[src/rtl/craft_pkg.sv]
// Shared CRAFT definitions: round counts, RC LFSR constants and steps,
// the tweak permutation Q and the tweakey stream FSM states.
package craft_pkg;

    localparam int NUM_ROUNDS = 32;

    localparam logic [3:0] RC_A_INIT = 4'h1;
    localparam logic [2:0] RC_B_INIT = 3'h1;
    localparam logic [3:0] A_START   = 4'h8;
    localparam logic [2:0] B_START   = 3'h5;

    // Entry i (nibble i, MSB first) is the source nibble of Q(T) nibble i.
    localparam logic [63:0] Q_PERM = 64'hCAF5_E892_B374_601D;

    typedef enum logic {
        IDLE,
        STREAM
    } state_t;

    function automatic logic [63:0] q_permutation(input logic [63:0] t);
        logic [63:0] q;
        logic [3:0]  p;
        q = '0;
        for (int i = 0; i < 16; i++) begin
            p = Q_PERM[(15 - i) * 4 +: 4];
            q[(15 - i) * 4 +: 4] = t[{~p, 2'b00} +: 4];
        end
        return q;
    endfunction

    function automatic logic [3:0] rc_a_fwd(input logic [3:0] a);
        return {a[1] ^ a[0], a[3:1]};
    endfunction

    function automatic logic [2:0] rc_b_fwd(input logic [2:0] b);
        return {b[1] ^ b[0], b[2:1]};
    endfunction

    function automatic logic [3:0] rc_a_inv(input logic [3:0] a);
        return {a[2:0], a[3] ^ a[0]};
    endfunction

    function automatic logic [2:0] rc_b_inv(input logic [2:0] b);
        return {b[1:0], b[2] ^ b[0]};
    endfunction

endpackage

[src/rtl/craft_rc_lfsr_inv.sv]
// CRAFT round-constant LFSR pair stepped backwards, one step per round.
module craft_rc_lfsr_inv
    import craft_pkg::*;
(
    input  logic       clk,
    input  logic       rst_n,
    input  logic       load,
    input  logic [3:0] load_a,
    input  logic [2:0] load_b,
    input  logic       step,
    output logic [7:0] rc
);

    logic [3:0] a;
    logic [2:0] b;

    always_ff @(posedge clk or negedge rst_n) begin
        if (!rst_n) begin
            a <= RC_A_INIT;
            b <= RC_B_INIT;
        end else if (load) begin
            a <= load_a;
            b <= load_b;
        end else if (step) begin
            a <= rc_a_inv(a);
            b <= rc_b_inv(b);
        end
    end

    assign rc = {a, 1'b0, b};

endmodule

[src/rtl/craft_dec_tweakey_stream.sv]
// CRAFT decryption tweakey source: streams round tweakeys 31..0 as
// nibbles over valid/ready, with the matching round constant.
module craft_dec_tweakey_stream
    import craft_pkg::*;
(
    input  logic         clk,
    input  logic         rst_n,
    input  logic [127:0] key,
    input  logic [63:0]  tweak,
    input  logic         start,
    input  logic         abort,
    output logic         busy,
    output logic [3:0]   out,
    output logic         out_valid,
    input  logic         out_ready,
    output logic [3:0]   nib_idx,
    output logic [4:0]   round_idx,
    output logic [7:0]   rc,
    output logic         last_nib,
    output logic         last_round,
    output logic         done
);

    localparam logic [4:0] LAST_ROUND_IDX = 5'(NUM_ROUNDS - 1);

    state_t       state;
    logic [127:0] key_q;
    logic [63:0]  tweak_q;
    logic [3:0]   nib;
    logic [4:0]   round;

    logic         hs;
    logic         accept;
    logic         step;
    logic [63:0]  half;
    logic [63:0]  term;
    logic [63:0]  tk;

    assign hs     = out_valid & out_ready;
    assign accept = (state == IDLE) & start & ~abort;
    assign step   = hs & ~abort & (&nib) & (round != 5'd0);

    always_ff @(posedge clk or negedge rst_n) begin
        if (!rst_n) begin
            state     <= IDLE;
            key_q     <= '0;
            tweak_q   <= '0;
            nib       <= '0;
            round     <= '0;
            busy      <= 1'b0;
            out_valid <= 1'b0;
            done      <= 1'b0;
        end else begin
            done <= 1'b0;
            if (abort) begin
                state     <= IDLE;
                busy      <= 1'b0;
                out_valid <= 1'b0;
            end else begin
                unique case (state)
                    IDLE: begin
                        if (start) begin
                            key_q     <= key;
                            tweak_q   <= tweak;
                            round     <= LAST_ROUND_IDX;
                            nib       <= '0;
                            state     <= STREAM;
                            busy      <= 1'b1;
                            out_valid <= 1'b1;
                        end
                    end
                    STREAM: begin
                        if (hs) begin
                            if (!(&nib)) begin
                                nib <= nib + 4'd1;
                            end else if (round != 5'd0) begin
                                nib   <= '0;
                                round <= round - 5'd1;
                            end else begin
                                state     <= IDLE;
                                busy      <= 1'b0;
                                out_valid <= 1'b0;
                                done      <= 1'b1;
                            end
                        end
                    end
                endcase
            end
        end
    end

    craft_rc_lfsr_inv u_rc (
        .clk    (clk),
        .rst_n  (rst_n),
        .load   (accept),
        .load_a (A_START),
        .load_b (B_START),
        .step   (step),
        .rc     (rc)
    );

    // Even rounds use K0, odd rounds K1; rounds 2,3 mod 4 use Q(T).
    always_comb begin
        half = round[0] ? key_q[63:0] : key_q[127:64];
        term = round[1] ? q_permutation(tweak_q) : tweak_q;
        tk   = half ^ term;
    end

    assign out        = tk[{~nib, 2'b00} +: 4];
    assign nib_idx    = nib;
    assign round_idx  = round;
    assign last_nib   = &nib;
    assign last_round = (round == 5'd0);

endmodule

[config.mk]
export PLATFORM = ihp-sg13g2
export DESIGN_NAME = craft_dec_tweakey_stream
export DESIGN_NICKNAME = d
export VERILOG_FILES = /design/src/rtl/craft_pkg.sv /design/src/rtl/craft_rc_lfsr_inv.sv /design/src/rtl/craft_dec_tweakey_stream.sv
export SDC_FILE = /design/constraint.sdc
export NUM_CORES = 1
export LEC_CHECK = 0
export BUFFER_PORTS_ARGS = -buffer_cell sg13g2_buf_4
export CAP_MARGIN = 15
export CORE_UTILIZATION = 35
export CTS_CLUSTER_DIAMETER = 200
export DETAILED_ROUTE_END_ITERATION = 8
export GPL_ROUTABILITY_DRIVEN = 0
export PLACE_DENSITY = 0.56
export RECOVER_POWER = 100
export SYNTH_ARGS = -nofsm -noshare
export SYNTH_HDL_FRONTEND = slang
export SYNTH_SLANG_ARGS = --single-unit
[constraint.sdc]
create_clock -name clk -period 2.1 [get_ports clk]
set_input_delay 0.21 -clock clk [delete_from_list [all_inputs] [get_ports clk]]
set_output_delay 0.21 -clock clk [all_outputs]
set_load 0.02 [all_outputs]
==> results.md, run 1 <==
* Layout cell share with drive strength beyond 1 at 22.51%
* Die width at 270.4 um
* RSZ-0062 raised after global routing: no
* Worst setup EP type: output port
* Fmax at 515.1 MHz
* IO Pins at 223
* Die Y at 270.4 um
* Yosys warnings at 1
* Clk slew on worst S/H paths at 0.03 ns
* CORE AREA at 54,120 um2
* Worst slew margin at 85.40%
* Total track usage at 7.795%
* Final ANT Viol Nets at 0
* Starting Density at 35.83%
* Area of the die at 73,110 um2
* Yosys top cell area share at 53.30%
* Avg WL per Cell at 39.29 um
* Setup TNS at 0 ns
* Total vias in the final route at 6,819
* Antenna diodes at 0
* Well Taps at 0
* Top-count cell post-synth: mux2_1
* Nets@finish at 1,312
* FF+latch count, synth at 211
* Max-cap violations at 0
* Fin crit share at 92.44%
* Avg Inst Size Synth at 24.24 um2
* Worst setup SP type: flop
* Clock tree buffer depth at 3
* VDD IR max at 0.007063 V
* Max-fanout violation count at 0
* Latest clock arrival within the worst-skew pair at 0.30 ns
* Clock root cell: buf_8
* Static Leak at 2073 nW
* Slew @ Worst Pin at 0.3662 ns
* Via density at 6.116
* Placement Rows at 61
* Iteration-0 DRC count of the detailed router at 237
* Status: finished, final reports clean
* IO Port Bufs at 221
* Final Hold Fails at 0
* Critical path type: reg -> out
* Max Clock Skew at 0.01029 ns
* Synth Instances at 800
* Cell Area, Synth at 19,390 um2
* Placed cell count at 1,081
* Cts hold-fix bufs at 0
* Arrival @ worst endpoint at 1.73 ns
* Clock sink count at 211
* CTS tree: done
* Syn nets at 997
* Largest net degree at the start of global routing at 9
* Grt total ovfl at 0
* Top cells by area, synth: dfrbpq_1 (53%), mux2_1 (30%), xnor2_1 (4.8%)
* Pwr dens at 520.1 nW/um2
* Vias in the first global route at 7,881
* Worst path required time at 1.89 ns
* Hold Crit Class: in -> reg
* Top_reg_cell synth: dfrbpq_1
* Drt first pass iters at 4
* Count of cell types in the netlist at 35
* Htree depth at 2
* Post-detail-place hpwl at 36,370 um
* Number of filler cells placed in the layout at 3,125
* Layout Cells excl Fill at 1,115
* TritonCTS Buffers at 32
* Register area share after synthesis at 53.30%
* Post-synth top area cell: dfrbpq_1
* Final min period at 1.941 ns
* Antenna violations before repair at 0
* Final setup fails at 0
* Worst Path Max Fanout at 8
* WL final at 43,810 um
* P&R area growth vs syn at 23.63%
* Drt drc at 0
* Top post-synthesis cells by count: mux2_1 (321), dfrbpq_1 (211), xnor2_1 (64)
* Slew Viols, Final at 0
* First-pass GRT wire length at 63,070 um
-- layer usage --
layer / part of all wire [%] / vias up / GRT usage, % / routed length (um)
Metal5: 0 / - / 0 / 0
Metal3: 48 / 37 / 13.60 / 21080
Metal4: 0.49 / 0 / 0.05868 / 214
Metal1: - / 3686 / - / -
Metal2: 51 / 3096 / 17.88 / 22510
-- final cells by class --
type | instances | area, um2 | share of cell area [%]
flip-flops and latches | 211 | 10340 | 43.12
multi-input cells | 517 | 8168 | 34.07
repair buffers | 337 | 3946 | 16.46
clock buffers | 34 | 1433 | 5.978
inverters | 15 | 83.46 | 0.3481
tie cells | 1 | 7.258 | 0.03027
-- final timing paths --
kind                               from     endpoint  slack (ns)  depth (start not counted)
max in group asynchronous         rst_n  tweak_q[16]        1.00                          4
hold reg to reg               u_rc.b[0]    u_rc.b[1]        0.28                          1
hold / removal                  key[22]    key_q[22]        0.09                          2
setup / recovery           round_idx[1]       out[3]        0.16                          8
setup reg to reg           round_idx[1]   nib_idx[1]        0.40                          7
min in group asynchronous         rst_n  tweak_q[41]        0.30                          1
-- cells by family (layout without fill, tap and decap cells) --
logic type	count (synthesis)	in the layout	share of synthesized area, %
buffers and inverters	71	386	4.416
flip-flops	211	211	53.30
AO/OA/AOI/OAI	60	60	3.324
multiplexers	325	325	30.82
XOR/XNOR	64	64	4.790
AND/OR/NAND/NOR	68	68	3.312
other	1	1	0.03742
-- critical path: stages, from the launching register on --
cell,delay [ns]
dfrbpq_1,0.25
buf_4,0.17
buf_2,0.15
mux2_1,0.19
xnor2_1,0.11
a22oi_1,0.11
and2_1,0.11
mux4_1,0.20
buf_4,0.13
-- cells in the final DEF (no fill, tap or decap), types with 2 or more instances in the layout --
| master | synthesis | layout |
|---|---|---|
| mux2_1 | 321 | 321 |
| dfrbpq_1 | 211 | 210 |
| buf_4 | 27 | 202 |
| buf_1 | 9 | 124 |
| xnor2_1 | 64 | 64 |
| a22oi_1 | 37 | 37 |
| buf_16 | 1 | 29 |
| and2_1 | 20 | 20 |
| inv_1 | 12 | 14 |
| nor2_1 | 12 | 12 |
| o21ai_1 | 10 | 10 |
| buf_2 | 13 | 10 |
| nand3_1 | 9 | 9 |
| a21oi_1 | 6 | 6 |
| buf_8 | 6 | 6 |
| nor2b_1 | 5 | 5 |
| nor3_1 | 5 | 5 |
| mux4_1 | 4 | 4 |
| nand2_1 | 3 | 4 |
| a221oi_1 | 4 | 4 |
| nor4_1 | 1 | 3 |
| nand2b_1 | 3 | 3 |
| and4_1 | 2 | 2 |
| a21o_1 | 2 | 2 |
-- report_power, final --
group	total, mW	internal [mW]	switching (mW)
sequential	6.65	6.29	0.359
clock	3.33	2.17	1.16
combinational	2.49	1.47	1.02
-- stage by stage --
step                      hold WS, ns  utilization [%]  worst slack (ns)  cell area (um2)  total power, mW
after floorplan                0.2577                -            0.7061            19390            8.335
after global placement         0.2679            42.01            0.3618            22740            9.278
after detailed placement       0.2720            42.01            0.3230            22740            9.269
after CTS                     0.06823            44.66           0.04139            24170            12.61
after global routing          0.06348            44.30           0.02819            23980            12.94
final                         0.09497            44.30            0.1587            23980            12.47
-- state kept, by name, indices dropped and copies added (netlist names) --
signal     flops
key_q        128
tweak_q       64
round_idx      5
nib_idx        4
u_rc.a         4
u_rc.b         3
done           1
out_valid      1
state          1
-- timing repair --
item | CTS | global route
setup buffers | 0 | 0
gates resized for setup | 1 | 5
endpoints found under the setup margin | 1 | 2
Power figures use the tool's default switching activity.
==> inputs of run 2 (changes only) <==
--- a/config.mk
+++ b/config.mk
@@ -5,7 +5,7 @@
 export SDC_FILE = /design/constraint.sdc
 export NUM_CORES = 1
 export LEC_CHECK = 0
-export BUFFER_PORTS_ARGS = -buffer_cell sg13g2_buf_4
+export BUFFER_PORTS_ARGS = -buffer_cell sg13g2_buf_2
 export CAP_MARGIN = 15
 export CORE_UTILIZATION = 35
 export CTS_CLUSTER_DIAMETER = 200
==> run 2 against run 1 <==
  * Sequential power barely moved
  * Clock power barely moved
  * First-iteration DRC count rose by 24%
  * Die area did not move
  * Critical path depth did not move
  * Global-route usage rose by 0.13 points
  * Sequential share of layout area rose by 2.1 points
  * Clock skew fell by 0.0045 ns
  * Total power fell by 0.37%
  * Sequential cell count did not move
  * Via count rose by 1.0%
  * Combinational power fell by 4%
  * Critical endpoint is now out[0]
  * Largest cell class unchanged
  * Largest power group unchanged
==> results.md, run 2 (same netlist as run 1, synthesis figures left out) <==
* Status: finished, final reports clean
* Die Y at 270.4 um (unchanged)
* Area of the die at 73,110 um2 (unchanged)
* Total vias in the final route at 6,887 (+1.0%)
* Drt first pass iters at 4 (unchanged)
* WL final at 44,900 um (+2.5%)
* Final ANT Viol Nets at 0 (unchanged)
* Worst setup SP type: flop
* Fmax at 507.3 MHz (-1.5%)
* Hold Crit Class: in -> reg
* Antenna violations before repair at 0 (unchanged)
* Clock sink count at 211 (unchanged)
* Vias in the first global route at 7,984 (+1.3%)
* Setup TNS at 0 ns (unchanged)
* Slew Viols, Final at 0 (unchanged)
* Clock root cell: buf_8
* Grt total ovfl at 0 (unchanged)
* Placement Rows at 61 (unchanged)
* CTS tree: done
* Arrival @ worst endpoint at 1.76 ns (+0.03 ns)
* Die width at 270.4 um (unchanged)
* Critical path type: reg -> out
* Static Leak at 2119 nW (+2.2%)
* Well Taps at 0 (unchanged)
* Nets@finish at 1,309 (-0.23%)
* Design area at 22,870 um2 (-4.6%)
* Layout cell share with drive strength beyond 1 at 22.30% (-0.21 points)
* Starting Density at 35.83% (unchanged)
* Max Clock Skew at 0.005756 ns (-0.004538 ns)
* Total Power Consumption at 12.42 mW (-0.37%)
* Max-fanout violation count at 0 (unchanged)
* Total track usage at 7.921% (+0.13 points)
* CORE AREA at 54,120 um2 (unchanged)
* IO Port Bufs at 221 (unchanged)
* Htree depth at 2 (unchanged)
* Worst Path Max Fanout at 8 (unchanged)
* Final setup fails at 0 (unchanged)
* P&R area growth vs syn at 17.94%
* Via density at 6.193 (+1.3%)
* Flop2flop setup slack at 0.43 ns (+0.03 ns)
* Avg WL per Cell at 40.38 um (+2.8%)
* IO Pins at 223 (unchanged)
* Antenna diodes at 0 (unchanged)
* Clock tree buffer depth at 3 (unchanged)
* Fin crit share at 93.86% (+1.4 points)
* Reg2Reg Depth at 7 (unchanged)
* Clk slew on worst S/H paths at 0.03 ns (about the same)
* Slew @ Worst Pin at 0.4072 ns (+0.04098 ns)
* Final min period at 1.971 ns (+0.02971 ns)
* Most frequent cells in the layout: mux2_1 (321), dfrbpq_1 (209), buf_2 (206)
* Final Hold Fails at 0 (unchanged)
* Worst path required time at 1.89 ns (about the same)
* Worst slew margin at 83.76% (-1.6 points)
* Max FFs per register at 128 (unchanged)
* R2R Path Start: state
* Worst setup EP type: output port
* Cts hold-fix bufs at 0 (unchanged)
* RSZ-0062 raised after global routing: no
* Max-cap violations at 0 (unchanged)
* Crit path from: round_idx[0]
* Post-Place Cell Area at 21,530 um2 (-5.3%)
* VDD IR max at 0.009422 V (+33%)
* Drt drc at 0 (unchanged)
* Largest net degree at the start of global routing at 9 (unchanged)
* Reg2reg end: key_q[49]
* First-pass GRT wire length at 63,990 um (+1.4%)
* Most common cell after layout, fill and taps aside: mux2_1
* Crit path capture: out[0]
* Pwr dens at 543.2 nW/um2 (+4.4%)
* Latest clock arrival within the worst-skew pair at 0.30 ns (about the same)
* Iteration-0 DRC count of the detailed router at 295 (+24%)
* Most flops, register: key_q
* Post-detail-place hpwl at 36,960 um (+1.6%)
* TritonCTS Buffers at 32 (unchanged)
[run 2: stage by stage]
step	setup slack (ns)	cells	util [%]	hold slack (ns)
global route	0.004705	1112	42.26	0.05124
global placement	0.3730	1078	39.78	0.2660
floorplan	0.7061	800	-	0.2577
finish	0.1290	1112	42.26	0.09227
CTS	0.01505	1112	42.43	0.06386
detailed placement	0.3654	1078	39.78	0.2642
[run 2: worst min path at each step]
stage / startpoint / endpoint / slack, ns / cells past startpoint
3_5_place_dp: u_rc.b[0] / u_rc.b[1] / 0.26 / 1
5_1_grt: key[8] / key_q[8] / 0.05 / 2
6_report: tweak[13] / tweak_q[13] / 0.09 / 2
4_1_cts: abort / out_valid / 0.06 / 2
2_1_floorplan: u_rc.b[0] / u_rc.b[1] / 0.26 / 1
3_3_place_gp: u_rc.b[0] / u_rc.b[1] / 0.27 / 1
[run 2: repair_timing]
item / in CTS / in global routing
resized for setup: 0 / 2
setup endpoints to repair: 0 / 4
setup buffers: 0 / 0
[run 2: worst max-delay path: stages, from the launching register on]
cell      delay [ns]
dfrbpq_2        0.25
buf_1           0.12
buf_2           0.18
mux2_1          0.23
xnor2_1         0.14
a22oi_1         0.10
and2_1          0.11
mux4_1          0.21
buf_2           0.12
[run 2: cell type report]
cell class	instances	area, um2
tie cells	1	7.258
flip-flops and latches	211	10340
repair buffers	334	2830
multi-input cells	517	8174
fillers	3176	31250
inverters	15	88.91
clock buffers	34	1433
[run 2: power breakdown]
part,internal (mW),switching [mW]
clock network,2.17,1.19
logic,1.37,1.02
registers,6.29,0.385
[run 2: routing by layer]
layer / vias to the layer above / wire length, um / part of all wire (%) / GRT usage [%]
Metal5: - / 0 / 0 / 0
Metal4: 0 / 289 / 0.64 / 0
Metal3: 40 / 21020 / 47 / 13.54
Metal2: 3175 / 23600 / 53 / 18.59
Metal1: 3672 / - / - / -
==> inputs of run 3 (changes only) <==
--- a/config.mk
+++ b/config.mk
@@ -15,4 +15,5 @@
 export RECOVER_POWER = 100
 export SYNTH_ARGS = -nofsm -noshare
 export SYNTH_HDL_FRONTEND = slang
+export SYNTH_HIERARCHICAL = 1
 export SYNTH_SLANG_ARGS = --single-unit
==> run 3 against run 2 <==
  * Worst hold slack improved by 0.0035 ns
  * Clock power about the same
  * Critical path depth stayed put
  * Sequential cell count unchanged
  * Routed wire length is 2.6% higher
  * Sequential share of layout area shrank 0.24 points
  * Maximum frequency about the same
  * Via count up 2.1%
  * Combinational power grew 17%
  * Register-to-register slack lost 0.21 ns
  * Highest routed layer unchanged
==> results.md, run 3 <==
* Sequence of cells on the critical path: buf_4 > buf_1 > mux2_1 > xnor2_1 > a22oi_1 > and2_1 > mux4_1 > buf_2
* Via density at 6.268 (+1.2%)
* Largest net degree at the start of global routing at 9 (unchanged)
* Max-fanout violation count at 0 (unchanged)
* Top cells by area, synth: dfrbpq_1 (53%), mux2_1 (30%), xnor2_1 (4.9%)
* TritonCTS Buffers at 32 (unchanged)
* Post-layout util at 41.63% (-0.63 points)
* Design area at 23,000 um2 (+0.53%)
* Vias in the first global route at 8,033 (+0.61%)
* Synth Instances at 799 (-0.13%)
* FF+latch count, synth at 211 (unchanged)
* Worst Path Max Fanout at 8 (unchanged)
* Most flops, register: key_q
* Top post-synthesis cells by count: mux2_1 (325), dfrbpq_1 (211), xnor2_1 (66)
* CORE AREA at 55,230 um2 (+2.1%)
* Grt total ovfl at 0 (unchanged)
* Starting Density at 35.35% (-0.48 points)
* Drt drc at 0 (unchanged)
* Final setup fails at 0 (unchanged)
* Final min period at 1.970 ns (-0.001025 ns)
* Slew @ Worst Pin at 0.3765 ns (-0.03071 ns)
* Total track usage at 8.100% (+0.18 points)
* Top_reg_cell synth: dfrbpq_1
* Clock root cell: buf_8
* CP peak stage delay at 0.24 ns (about the same)
* Clk slew on worst S/H paths at 0.03 ns (about the same)
* Yosys warnings at 4 (+3)
* Max-cap violations at 0 (unchanged)
* Setup TNS at 0 ns (unchanged)
* Cell Area, Synth at 19,530 um2 (+0.68%)
* Worst setup EP type: output port
* Layout cell share with drive strength beyond 1 at 22.64% (+0.34 points)
* Final ANT Viol Nets at 0 (unchanged)
* Cts hold-fix bufs at 0 (unchanged)
* Worst hold slack at 0.09576 ns (+0.003490 ns)
* Setup ws final at 0.1300 ns (+0.001025 ns)
* Most common cell after layout, fill and taps aside: mux2_1
* Nets@finish at 1,319 (+0.76%)
* WL final at 46,070 um (+2.6%)
* Worst path required time at 1.89 ns (about the same)
* Worst slew margin at 84.99% (+1.2 points)
* RSZ-0062 raised after global routing: no
* Placement Rows at 62 (+1.6%)
* Pwr dens at 568.5 nW/um2 (+4.7%)
* P&R area growth vs syn at 17.77%
* Htree depth at 2 (unchanged)
* Die Y at 271.2 um (+0.30%)
* Top-count cell post-synth: mux2_1
* IO Pins at 223 (unchanged)
* Hold Crit Class: in -> reg
* Antenna diodes at 0 (unchanged)
* IO Port Bufs at 221 (unchanged)
* Arrival @ worst endpoint at 1.76 ns (about the same)
* Avg Inst Size Synth at 24.44 um2 (+0.81%)
* Fin crit share at 93.81% (about the same)
* Worst setup SP type: flop
* Area of the die at 73,550 um2 (+0.60%)
* Clock sink count at 211 (unchanged)
* Dpl ws at 0.2448 ns (-0.1206 ns)
* Latest clock arrival within the worst-skew pair at 0.30 ns (about the same)
* Static Leak at 2177 nW (+2.7%)
* Most frequent cells in the layout: mux2_1 (325), dfrbpq_1 (209), buf_2 (207)
* Total Power Consumption at 13.07 mW (+5.2%)
* Post-Place Cell Area at 21,660 um2 (+0.60%)
* Count of cell types in the netlist at 32 (-8.6%)
* Slew Viols, Final at 0 (unchanged)
* Well Taps at 0 (unchanged)
* Die width at 271.2 um (+0.30%)
* Clock tree buffer depth at 3 (unchanged)
* Max Clock Skew at 0.01237 ns (+0.006615 ns)
* Avg WL per Cell at 41.06 um (+1.7%)
* Post-detail-place hpwl at 38,220 um (+3.4%)
* Yosys top cell area share at 52.94% (-0.36 points)
* First-pass GRT wire length at 65,420 um (+2.2%)
* Iteration-0 DRC count of the detailed router at 226 (-23%)
* CP max-delay cell: dfrbpq_2
* Drt first pass iters at 4 (unchanged)
* VDD IR max at 0.03916 V (+320%)
* Max FFs per register at 128 (unchanged)
* Layout Cells excl Fill at 1,122 (+0.90%)
* Fmax at 507.6 MHz (about the same)
* Final Hold Fails at 0 (unchanged)
* Post-synth top area cell: dfrbpq_1
* Critical path type: reg -> out
* Register area share after synthesis at 52.94% (-0.36 points)
* Total vias in the final route at 7,033 (+2.1%)
* CTS tree: done
* Antenna violations before repair at 0 (unchanged)
* Status: finished, final reports clean
* Placed cell count at 1,088 (+0.93%)
run 3: changes by cell type after synthesis, moves of 3 or more:
cell | before | now
nor2_1 | 12 | 8
a221oi_1 | 4 | 0
buf_8 | 6 | 24
a21oi_1 | 6 | 10
nand2_1 | 3 | 8
buf_4 | 27 | 6
nand3_1 | 9 | 6
mux2_1 | 321 | 325
run 3: worst paths after layout:
path / slack, ns / depth (start not counted) / endpoint / from
worst max-delay path: 0.13 / 8 / out[2] / round_idx[0]
worst min-delay path: 0.1 / 2 / key_q[81] / key[81]
worst max register to register: 0.22 / 7 / key_q[46] / state
worst min register to register: 0.31 / 1 / key_q[126] / key_q[126]
max in group asynchronous: 1.00 / 4 / key_q[27] / rst_n
min in group asynchronous: 0.29 / 1 / key_q[56] / rst_n
run 3: cells by family (layout without fill, tap and decap cells):
family,count (synthesis),in the layout,synth area share (%)
multiplexers,329,329,30.98
flip-flops,211,211,52.94
XOR/XNOR,66,66,4.907
buffers and inverters,66,384,4.907
AND/OR/NAND/NOR,65,65,3.057
AO/OA/AOI/OAI,59,59,3.097
other,3,8,0.1115
run 3: what timing repair did:
action	CTS	global route
setup endpoints to repair	1	4
gates resized for setup	3	8
cloned	0	0
setup buffers	0	0
run 3: cell type report:
| type | instances | area (um2) |
|---|---|---|
| inverters | 14 | 83.46 |
| multi-input cells | 519 | 8197 |
| tie cells | 8 | 58.06 |
| clock buffers | 34 | 1433 |
| fillers | 3296 | 32240 |
| repair buffers | 336 | 2883 |
| flip-flops and latches | 211 | 10340 |
run 3: metal layers:
layer	vias up	routed length, um	global-route usage [%]
Metal5	-	0	0
Metal4	0	340	0
Metal3	50	22250	14.08
Metal2	3304	23480	18.70
Metal1	3679	-	-
run 3: critical path: cells and delay by family (launching register included):
kind | cells | cell delay (ns)
buf+inv | 3 | 0.45
mux | 2 | 0.42
flops | 1 | 0.24
xor+xnor | 1 | 0.12
compound gates | 1 | 0.11
simple gates | 1 | 0.11
run 3: where the power goes:
group	internal (mW)	switching, mW
sequential	6.47	0.463
combinational	1.58	1.20
clock	2.17	1.18
total	10.2	2.85
